[src/rtl/hazard_scoreboard.sv]
// Parametrised forwarding/hazard scoreboard for the in-order RV32I pipeline.
// Optional stall statistics counter enabled by HAZARD_SCOREBOARD_STATS_EN.
module hazard_scoreboard #(
    parameter int REG_ADDR_W = 5,
    parameter int DEPTH      = 2,
    parameter int LOAD_LAT   = 1,
    parameter int SEL_W      = $clog2(DEPTH + 1)
) (
    input  logic                  clock,
    input  logic                  reset,
    input  logic                  id_valid,
    input  logic [REG_ADDR_W-1:0] id_rs0,
    input  logic [REG_ADDR_W-1:0] id_rs1,
    input  logic                  id_rs0_used,
    input  logic                  id_rs1_used,
    input  logic [REG_ADDR_W-1:0] id_rd,
    input  logic                  id_reg_write,
    input  logic                  id_is_load,
    input  logic                  flush,
    output logic                  stall,
    output logic [SEL_W-1:0]      ex_fwd_sel_0,
    output logic [SEL_W-1:0]      ex_fwd_sel_1,
    output logic                  busy,
    output logic [15:0]           stall_count
);

    logic [DEPTH:1]                 ent_v_r;
    logic [DEPTH:1][REG_ADDR_W-1:0] ent_rd_r;
    logic [DEPTH:1]                 ent_ld_r;

    logic [SEL_W-1:0] match_0_s;
    logic [SEL_W-1:0] match_1_s;
    logic             hazard_0_s;
    logic             hazard_1_s;
    logic             iss_s;
    logic             new_v_s;

    // Smallest matching index wins, so scan from oldest to youngest and overwrite.
    function automatic logic [SEL_W-1:0] youngest_match(
        input logic                           used,
        input logic [REG_ADDR_W-1:0]          rs,
        input logic [DEPTH:1]                 v,
        input logic [DEPTH:1][REG_ADDR_W-1:0] rd
    );
        logic [SEL_W-1:0] sel;
        sel = {SEL_W{1'b0}};
        for (int k = DEPTH; k >= 1; k--) begin
            if (used && (rs != {REG_ADDR_W{1'b0}}) && v[k] && (rd[k] == rs)) begin
                sel = SEL_W'(k);
            end else begin
                sel = sel;
            end
        end
        return sel;
    endfunction

    // A load matched before its data exists cannot be forwarded yet.
    function automatic logic load_not_ready(
        input logic [SEL_W-1:0] sel,
        input logic [DEPTH:1]   ld
    );
        logic h;
        h = 1'b0;
        for (int k = 1; k <= DEPTH; k++) begin
            if (sel == SEL_W'(k)) begin
                h = ld[k] && (k < LOAD_LAT + 1);
            end else begin
                h = h;
            end
        end
        return h;
    endfunction

    // Operand lookup, stall and issue qualification for the ID instruction.
    always_comb begin
        match_0_s  = youngest_match(id_rs0_used, id_rs0, ent_v_r, ent_rd_r);
        match_1_s  = youngest_match(id_rs1_used, id_rs1, ent_v_r, ent_rd_r);
        hazard_0_s = load_not_ready(match_0_s, ent_ld_r);
        hazard_1_s = load_not_ready(match_1_s, ent_ld_r);
        if (id_valid && !flush) begin
            stall = hazard_0_s || hazard_1_s;
        end else begin
            stall = 1'b0;
        end
        iss_s   = id_valid && !flush && !stall;
        new_v_s = iss_s && id_reg_write && (id_rd != {REG_ADDR_W{1'b0}});
    end

    // In-flight destination shift register; entries past DEPTH fall off.
    always_ff @(posedge clock or posedge reset) begin
        if (reset) begin
            ent_v_r  <= {DEPTH{1'b0}};
            ent_rd_r <= {(DEPTH*REG_ADDR_W){1'b0}};
            ent_ld_r <= {DEPTH{1'b0}};
        end else begin
            for (int k = DEPTH; k >= 2; k--) begin
                ent_v_r[k]  <= ent_v_r[k-1];
                ent_rd_r[k] <= ent_rd_r[k-1];
                ent_ld_r[k] <= ent_ld_r[k-1];
            end
            ent_v_r[1]  <= new_v_s;
            ent_rd_r[1] <= id_rd;
            ent_ld_r[1] <= id_is_load;
        end
    end

    // Forwarding selects follow the instruction into EX; bubbles get zero.
    always_ff @(posedge clock or posedge reset) begin
        if (reset) begin
            ex_fwd_sel_0 <= {SEL_W{1'b0}};
            ex_fwd_sel_1 <= {SEL_W{1'b0}};
        end else if (iss_s) begin
            ex_fwd_sel_0 <= match_0_s;
            ex_fwd_sel_1 <= match_1_s;
        end else begin
            ex_fwd_sel_0 <= {SEL_W{1'b0}};
            ex_fwd_sel_1 <= {SEL_W{1'b0}};
        end
    end

    assign busy = |ent_v_r;

`ifdef HAZARD_SCOREBOARD_STATS_EN
    logic [15:0] stall_count_r;

    // Saturating count of stalled cycles.
    always_ff @(posedge clock or posedge reset) begin
        if (reset) begin
            stall_count_r <= 16'h0000;
        end else if (stall && (stall_count_r != 16'hFFFF)) begin
            stall_count_r <= stall_count_r + 16'h0001;
        end else begin
            stall_count_r <= stall_count_r;
        end
    end

    assign stall_count = stall_count_r;
`else
    assign stall_count = 16'h0000;
`endif

endmodule

[config.mk]
export PLATFORM = ihp-sg13g2
export DESIGN_NAME = hazard_scoreboard
export DESIGN_NICKNAME = d
export VERILOG_FILES = /design/src/rtl/hazard_scoreboard.sv
export SDC_FILE = /design/constraint.sdc
export NUM_CORES = 1
export LEC_CHECK = 0
export BUFFER_PORTS_ARGS = -buffer_cell sg13g2_buf_1
export CELL_PAD_IN_SITES_DETAIL_PLACEMENT = 1
export CELL_PAD_IN_SITES_GLOBAL_PLACEMENT = 1
export CORE_AREA = 22 22 89 92
export CTS_BUF_LIST = sg13g2_buf_8
export DETAILED_ROUTE_END_ITERATION = 12
export DIE_AREA = 0 0 111 114
export PLACE_DENSITY_LB_ADDON = 0.1
export SLEW_MARGIN = 20
export SYNTH_ARGS = -nofsm -noshare
export SYNTH_HDL_FRONTEND = slang
export SYNTH_SLANG_ARGS = --single-unit
[constraint.sdc]
create_clock -name clock -period 1.02 [get_ports clock]
set_input_delay 0 -clock clock [delete_from_list [all_inputs] [get_ports clock]]
set_output_delay 0 -clock clock [all_outputs]
set_load 0.05 [all_outputs]
==> out/results.ini, run 1 <==
[outcome]
run_status = finished, violations left
violations = setup timing

[clock_tree]
clkTransAtPathRegs_ns = 0.03
htreeDepth = 2
root_buffer = buf_8
cts.path.max_buffers = 2
cts_tree = done
cts_made_buffers = 5
clk_latency_ns = 0.14
clock-sinks = 17

[worst_setup_path]
cp_data_arrival_time_ns = 1.10
slowest_stage = dfrbpq_2
start_kind = register
worstSetupPathType = register to output port
path_max_fanout = 3
critPathCaptureType = output port
critical-path-max-stage-delay_ns = 0.19
crit_family = simple AND/OR/NAND/NOR gates
path_cells = xor2_1 -> nor4_2 -> nand4_1 -> nand2_1 -> and3_1 -> buf_8
r2r_setup_slack_ns = -0.02
critPathRequiredTime_ns = 1.02
worstRegToRegCells = 7
rr_endpoint = ex_fwd_sel_0[1]
crit-reg2reg-launch = ent_rd_r[3]
critPathBufInv = 1

[detailed_routing]
drt-total-wl_um = 3612
viasPerCell = 4.790
dr_total_vias = 661
drtIter0Drc = 30
wl_per_cell_um = 26.17
drt_pass1_iterations = 3
drc = 0
ant_nets = 0

[logic_synthesis]
synthCells = 88
yosysSeqAreaShare_pct = 52.88
syn_area_per_cell_sq_um = 17.90
yosysMostFrequentCell = dfrbpq_1
synthFlopType = dfrbpq_1
yosysUniqueCellTypes = 17
syn-cell-area_sq_um = 1575
synth_top_area_share_pct = 52.88
ys_warn_count = 1
synth_common_cells = dfrbpq_1, buf_1, xnor2_1
synth-seq-cells = 17
synth_top_area_cell = dfrbpq_1
synth_area_leaders = dfrbpq_1, xnor2_1, xor2_1

[global_route]
antenna_found_initial = 0
grt_pass1_wl_um = 5464
groute.usage.overall_pct = 4.289
grt_pass1_vias = 790
overflow = 0
grt_max_degree = 9

[floorplan]
n_tap_cell = 0
fp.dieW_um = 111
die_h_um = 114
dieArea_sq_um = 12650
rows = 18
io_pins = 45
initial_core_util_pct = 34.69
core_region_area_sq_um = 4540

[sta]
slew_headroom_pct = 90.71
slew_violations = 0
clock_skew_ns = 0.002539
worst_pin_slew_ns = 0.2331
hold_ws_ns = 0.005200
fmax_mhz = 910.3
min_period_ns = 1.099
hold_viol = 0
finalCritPeriodShare_pct = 107.7
setup_viol_count_final = 4
rsz0062_at_grt = true
finalWorstSetupSlack_ns = -0.07855
drv_fanout = 0
setup-tns-final_ns = -0.1215

[finish]
fin_cells = 138
fin_nets = 160
areaGrowthSynthToFinish_pct = 33.76
drive_gt1_share_pct = 10.87
diodes = 0
final_area_sq_um = 2107
utilization_pct = 46.40

[placed_design]
gp_congestion = 0.5609
dp_slack_ns = 0.006518
place.port_buffers = 28
placed_cells = 119
place_area_sq_um = 1816
hpwlAfterDp_um = 3017

[hold_path]
hold_class = input port to register
min_from = id_reg_write
min_path_cells = 3
whs_endpoint = ent_v_r[1]

[power]
peakVddDrop_v = 0.004169
power_mw = 1.663
p_per_area_nw_per_um2 = 789.3
p_leak_nw = 149.7

[flow_run]
cap_violations = 0

-- report_power, final --
part	switching (mW)	internal [mW]
Clock	0.184	0.369
Sequential	0.0139	0.916
Combinational	0.118	0.0615
Total	0.316	1.35
-- worst max-delay path by stage --
stage	cells after the start	start	end	slack, ns
final	6	ent_rd_r[3]	stall	-0.08
after floorplan	5	ent_rd_r[1]	stall	0.05
after detailed placement	6	ent_rd_r[1]	ex_fwd_sel_0[1]	0.007
after global routing	6	ent_rd_r[0]	stall	-0.17
after global placement	6	ent_rd_r[1]	ex_fwd_sel_0[1]	0.02
after CTS	6	ent_rd_r[3]	stall	-0.07
-- state kept, by name (all words and copies together) (netlist names) --
name	cells
ent_ld_r	1
ex_fwd_sel_0	2
ent_rd_r	10
ent_v_r	2
ex_fwd_sel_1	2
-- cells by family after synthesis --
| family | synth area share, % |
|---|---|
| AOI/OAI and AO/OA | 2.304 |
| xor gates and xnor gates | 18.43 |
| buffers and inverters | 9.101 |
| DFF | 52.88 |
| other | 0.4608 |
| and+or+nand+nor | 16.82 |
-- worst reg2reg max path: cells and delay by family, from the launching register on --
family / cells / stage delay, ns
buffers and inverters: 2 / 0.20
flip-flops: 1 / 0.19
AO/OA/AOI/OAI: 1 / 0.04
XOR/XNOR: 1 / 0.11
AND/OR/NAND/NOR: 3 / 0.37
-- cell type report --
class,count,area (sq um)
clock buffer,5,117.9
multi-input combinational,49,604.2
inverter,5,29.03
fill,325,2433
timing repair buffer,43,384.7
sequential,17,838.3
tie,16,116.1
clock inverter,3,16.33
-- routing by layer --
| layer | vias to the layer above | wire, um | global-route usage [%] |
|---|---|---|---|
| Metal1 | 375 | - | - |
| Metal2 | 286 | 2016 | 11.37 |
| Metal3 | 0 | 1595 | 6.490 |
| Metal4 | 0 | 0 | 0 |
| Metal5 | - | 0 | 0 |
-- what timing repair did --
action                                  CTS  global route
endpoints found under the hold margin     6             0
hold buffers                              6             0
endpoints found under the setup margin    2             5
pin swaps                                 4             2
setup buffers                             4             2
resized for setup                         2             5
-- placed cells by master, fill, tap and decap left out --
master / n
a21oi_2: 1
nand2b_1: 3
or2_1: 1
a21oi_1: 3
buf_8: 6
nor3_2: 1
nor2b_1: 1
inv_2: 1
buf_1: 35
xor2_1: 9
and3_1: 1
nand3_1: 2
inv_1: 7
dlygate4sd3_1: 6
nand4_1: 5
nand2_1: 3
nor3_1: 3
buf_2: 1
xnor2_1: 11
dfrbpq_2: 3
nor4_2: 2
dfrbpq_1: 14
tielo: 16
nor4_1: 3
Note: power is estimated with default switching activity, not from simulation.
==> run 2: changes to the inputs <==
--- a/config.mk
+++ b/config.mk
@@ -5,7 +5,7 @@
 export SDC_FILE = /design/constraint.sdc
 export NUM_CORES = 1
 export LEC_CHECK = 0
-export BUFFER_PORTS_ARGS = -buffer_cell sg13g2_buf_1
+export BUFFER_PORTS_ARGS = -buffer_cell sg13g2_buf_2
 export CELL_PAD_IN_SITES_DETAIL_PLACEMENT = 1
 export CELL_PAD_IN_SITES_GLOBAL_PLACEMENT = 1
 export CORE_AREA = 22 22 89 92
==> run 2 against run 1 <==
Net effect:
- the run still ends with setup timing unresolved
- clock skew is 0.0015 ns lower
- die area stayed put
- register-to-register slack gained 0.04 ns
- setup slack improved by 0.018 ns
- largest cell class unchanged
- largest power group unchanged
- highest routed layer is now Metal5
==> out/results.ini, run 2 (synthesized netlist as in run 1, its figures left out) <==
[clock_tree]
clk_latency_ns = 0.14
clkTransAtPathRegs_ns = 0.02
cts_tree = done
cts.path.max_buffers = 2
clock-sinks = 17
cts_made_buffers = 5
htreeDepth = 2
root_buffer = buf_8

[worst_setup_path]
start_kind = register
critPathCaptureType = output port
worstRegToRegCells = 7
rr_endpoint = ent_v_r[1]
r2r_setup_slack_ns = 0.02
critPathRequiredTime_ns = 1.02
cp_data_arrival_time_ns = 1.08
worstSetupPathType = register to output port
path_max_fanout = 3
crit-reg2reg-launch = ent_rd_r[3]

[finish]
fin_nets = 157
multiInputGateArea_sq_um = 598.8
drive_gt1_share_pct = 28.89
final_cell_mix = buf_2, tielo, dfrbpq_1
fillers = 322
areaGrowthSynthToFinish_pct = 34.91
diodes = 0
largest_register_ffs = 10
regMostFlops = ent_rd_r
seqCellArea_sq_um = 838.3
utilization_pct = 46.80
final_common_cell = buf_2

[global_route]
grt_max_degree = 9
grt_pass1_vias = 735
antenna_found_initial = 0
grt_pass1_wl_um = 5313
groute.usage.overall_pct = 4.239
overflow = 0

[sta]
clock_skew_ns = 0.001036
finalCritPeriodShare_pct = 105.9
fmax_mhz = 925.6
rsz0062_at_grt = true
slew_headroom_pct = 91.20
setup_viol_count_final = 1
hold_ws_ns = 0.01345
min_period_ns = 1.080
drv_fanout = 0
hold_viol = 0
slew_violations = 0
worst_pin_slew_ns = 0.2206
finalWorstSetupSlack_ns = -0.06033

[detailed_routing]
drt-total-wl_um = 3615
drt_pass1_iterations = 4
viasPerCell = 4.793
wl_per_cell_um = 26.78
drc = 0
ant_nets = 0
drtIter0Drc = 8
dr_total_vias = 647

[floorplan]
initial_core_util_pct = 34.69
dieArea_sq_um = 12650
n_tap_cell = 0
die_h_um = 114
fp.dieW_um = 111
rows = 18
io_pins = 45
core_region_area_sq_um = 4540

[power]
p_leak_nw = 150.7
peakVddDrop_v = 0.003499
p_per_area_nw_per_um2 = 787.0

[flow_run]
cap_violations = 0

[hold_path]
min_path_cells = 3
whs_endpoint = ent_v_r[1]
hold_class = input port to register
min_from = id_reg_write

[outcome]
run_status = finished, violations left
violations = setup timing

[placed_design]
gp_congestion = 0.5609
place.port_buffers = 28
hpwlAfterDp_um = 3061

==> run 2: critical path: stages (launching register included) <==
cell,delay (ns)
dfrbpq_2,0.19
xor2_1,0.12
nor4_2,0.15
nand4_1,0.14
nand2_1,0.08
and3_1,0.16
buf_8,0.10
==> run 2: final cells by class <==
cell class	count	share of cell area, %
clock buffers	5	5.551
tie cells	16	5.465
flip-flops and latches	17	39.45
inverters	5	1.281
multi-input cells	49	28.18
clock inverters	3	0.7686
repair buffers	40	19.30
==> run 2: report_power, final <==
| part | internal (mW) | total (mW) | switching, mW |
|---|---|---|---|
| logic | 0.0697 | 0.190 | 0.121 |
| clock network | 0.369 | 0.553 | 0.184 |
| registers | 0.916 | 0.929 | 0.0134 |
==> run 2: worst max path at each step <==
| stage | slack [ns] | start | endpoint | depth (start not counted) |
|---|---|---|---|---|
| after CTS | -0.03 | ent_rd_r[3] | stall | 6 |
| after global routing | -0.13 | ent_rd_r[3] | stall | 6 |
| final | -0.06 | ent_rd_r[3] | stall | 6 |
| after global placement | 0.05 | ent_rd_r[0] | stall | 6 |
| after floorplan | 0.05 | ent_rd_r[1] | stall | 5 |
| after detailed placement | 0.04 | ent_rd_r[4] | ex_fwd_sel_1[1] | 6 |
==> run 2: metrics by stage <==
stage / instance area [sq um] / instances / TNS, ns / power, mW / worst slack [ns]
after floorplan: 1684 / 103 / 0 / 1.058 / 0.05479
after global placement: 1851 / 119 / 0 / 1.102 / 0.05183
after detailed placement: 1851 / 119 / 0 / 1.105 / 0.04220
after CTS: 2110 / 134 / -0.03486 / 1.678 / -0.03486
after global routing: 2125 / 135 / -0.1776 / 1.730 / -0.1313
final: 2125 / 135 / -0.06033 / 1.672 / -0.06033
==> run 2: what timing repair did <==
item | CTS | global route
setup buffers | 1 | 1
pin swaps | 5 | 2
cloned | 0 | 0
hold buffers | 6 | 0
hold endpoints to repair | 6 | 0
gates resized for setup | 5 | 1
setup endpoints to repair | 1 | 4
==> run 2: metal layers <==
| metal | GRT usage, % | vias up | wire length [um] |
|---|---|---|---|
| Metal3 | 6.063 | 5 | 1526 |
| Metal4 | 0 | 3 | 19 |
| Metal5 | 0 | - | 22 |
| Metal1 | - | 366 | - |
| Metal2 | 11.73 | 273 | 2047 |
==> run 3: changes to the inputs <==
--- a/config.mk
+++ b/config.mk
@@ -12,6 +12,7 @@
 export CTS_BUF_LIST = sg13g2_buf_8
 export DETAILED_ROUTE_END_ITERATION = 12
 export DIE_AREA = 0 0 111 114
+export HOLD_SLACK_MARGIN = 0.06
 export PLACE_DENSITY_LB_ADDON = 0.1
 export SLEW_MARGIN = 20
 export SYNTH_ARGS = -nofsm -noshare
==> constraint.sdc (replaced) <==
create_clock -name clock -period 1.15 [get_ports clock]
set_input_delay 0 -clock clock [delete_from_list [all_inputs] [get_ports clock]]
set_output_delay 0 -clock clock [all_outputs]
set_load 0.05 [all_outputs]
==> run 3 against run 2 <==
Net effect:
- the flow now finishes without violations
- register-to-register slack better by 0.17 ns
- die area stayed put
- sequential power is 11% lower
- non-clock buffer count is 2 higher
- clock power is 12% lower
- cell count is 1.5% higher
- clock skew hardly changed
- sequential share of layout area is 0.84 points lower
- critical endpoint unchanged
==> out/results.ini, run 3 (synthesized netlist as in run 1, its figures left out) <==
[sta]
setup_viol_count_final = 0
clock_skew_ns = 0.001471
finalWorstSetupSlack_ns = 0.03836
min_period_ns = 1.112
slew_violations = 0
worst_pin_slew_ns = 0.2269
slew_headroom_pct = 90.95
hold_viol = 0
setup-tns-final_ns = 0
drv_fanout = 0
finalCritPeriodShare_pct = 96.66
hold_ws_ns = 0.06787
fmax_mhz = 899.6

[detailed_routing]
metal4_length_um = 28
dr_total_vias = 655
drc = 0
wl_per_cell_um = 26.42
routedLengthmetal2_um = 2047
wl_metal3_um = 1542
viasPerCell = 4.781
drt_pass1_iterations = 3
drt-total-wl_um = 3619
drtIter0Drc = 23
ant_nets = 0

[hold_path]
min_from = flush
whs_endpoint = ex_fwd_sel_0[0]
hold_class = input port to register
min_path_cells = 3

[flow_run]
cap_violations = 0

[global_route]
overflow = 0
use_metal3_pct = 5.949
antenna_found_initial = 0
groute.usage.overall_pct = 4.105
grt-busiest-layer = Metal2
use_metal2_pct = 11.25
grt_max_degree = 9
grt_pass1_wl_um = 5227
grt_pass1_vias = 719
grt_util_metal4_pct = 0

[outcome]
run_status = finished clean

[worst_setup_path]
rr_endpoint = ex_fwd_sel_0[1]
r2r_setup_slack_ns = 0.19
crit-reg2reg-launch = ent_rd_r[4]
path_max_fanout = 3
start_kind = register
slowest_stage = dfrbpq_1
critPathBufInv = 1
worstSetupPathType = register to output port
crit_family = simple AND/OR/NAND/NOR gates
critPathRequiredTime_ns = 1.15
critPathCaptureType = output port
worstRegToRegCells = 6
critical-path-max-stage-delay_ns = 0.19
path_cells = xor2_1 -> nor4_2 -> nand4_1 -> nand2_1 -> and3_1 -> buf_8
crit_start = ent_rd_r[4]
cp_data_arrival_time_ns = 1.11

[floorplan]
fp.dieW_um = 111
initial_core_util_pct = 34.69
rows = 18
die_h_um = 114
dieArea_sq_um = 12650
core_region_area_sq_um = 4540
n_tap_cell = 0
io_pins = 45

[finish]
areaGrowthSynthToFinish_pct = 37.56
final_cell_mix = buf_2, tielo, dfrbpq_1
seqCellArea_sq_um = 836.4
final_common_cell = buf_2
utilization_pct = 47.72
fin_nets = 159
multiInputGateArea_sq_um = 591.5
diodes = 0
largest_register_ffs = 10
regMostFlops = ent_rd_r
drive_gt1_share_pct = 27.01
fillers = 310

[clock_tree]
htreeDepth = 2
cts.path.max_buffers = 2
clkTransAtPathRegs_ns = 0.02
clk_latency_ns = 0.14
cts_made_buffers = 5
root_buffer = buf_8
cts_tree = done
clock-sinks = 17

[power]
p_per_area_nw_per_um2 = 686.2
peakVddDrop_v = 0.008887
p_leak_nw = 149.6

[placed_design]
gp_congestion = 0.5608
place.port_buffers = 28
dp_slack_ns = 0.1723

run 3: worst max-delay path by stage:
stage / endpoint / slack [ns] / depth (start not counted)
after floorplan: stall / 0.18 / 5
after global placement: stall / 0.18 / 6
after detailed placement: ex_fwd_sel_1[1] / 0.17 / 6
after CTS: stall / 0.02 / 6
after global routing: stall / -0.04 / 6
final: stall / 0.04 / 6
run 3: metrics by stage:
step	instances	total power, mW	cell area, sq um
after global routing	137	1.539	2166
final	137	1.487	2166
after global placement	119	0.9778	1851
after floorplan	103	0.9382	1684
after CTS	137	1.494	2148
after detailed placement	119	0.9787	1851
run 3: where the power goes:
part           internal (mW)  total, mW  switching [mW]
Clock                  0.327      0.488           0.161
Combinational         0.0689      0.175           0.106
Sequential             0.811      0.823          0.0120
run 3: layout make-up:
type / instances / share of cell area, %
flip-flops and latches: 17 / 38.61
multi-input cells: 49 / 27.30
repair buffers: 42 / 21.27
clock buffers: 5 / 5.444
tie cells: 16 / 5.360
inverters: 5 / 1.256
clock inverters: 3 / 0.7538
run 3: metal layers:
metal	up-vias	part of all wire (%)
Metal5	-	0
Metal4	0	0.77
Metal3	2	43
Metal2	278	57
Metal1	375	-
run 3: repair_timing:
action                                 CTS  global route
endpoints found under the hold margin   10             0
resized for setup                        0             4
setup buffers                            0             0
setup endpoints to repair                0             1
hold buffers                            10             0
run 3: worst reg2reg max path, delay by kind of cell (launching register included):
family / cells / stage delay, ns
buf+inv: 2 / 0.17
compound gates: 1 / 0.06
flops: 1 / 0.19
xor+xnor: 1 / 0.12
simple gates: 2 / 0.29
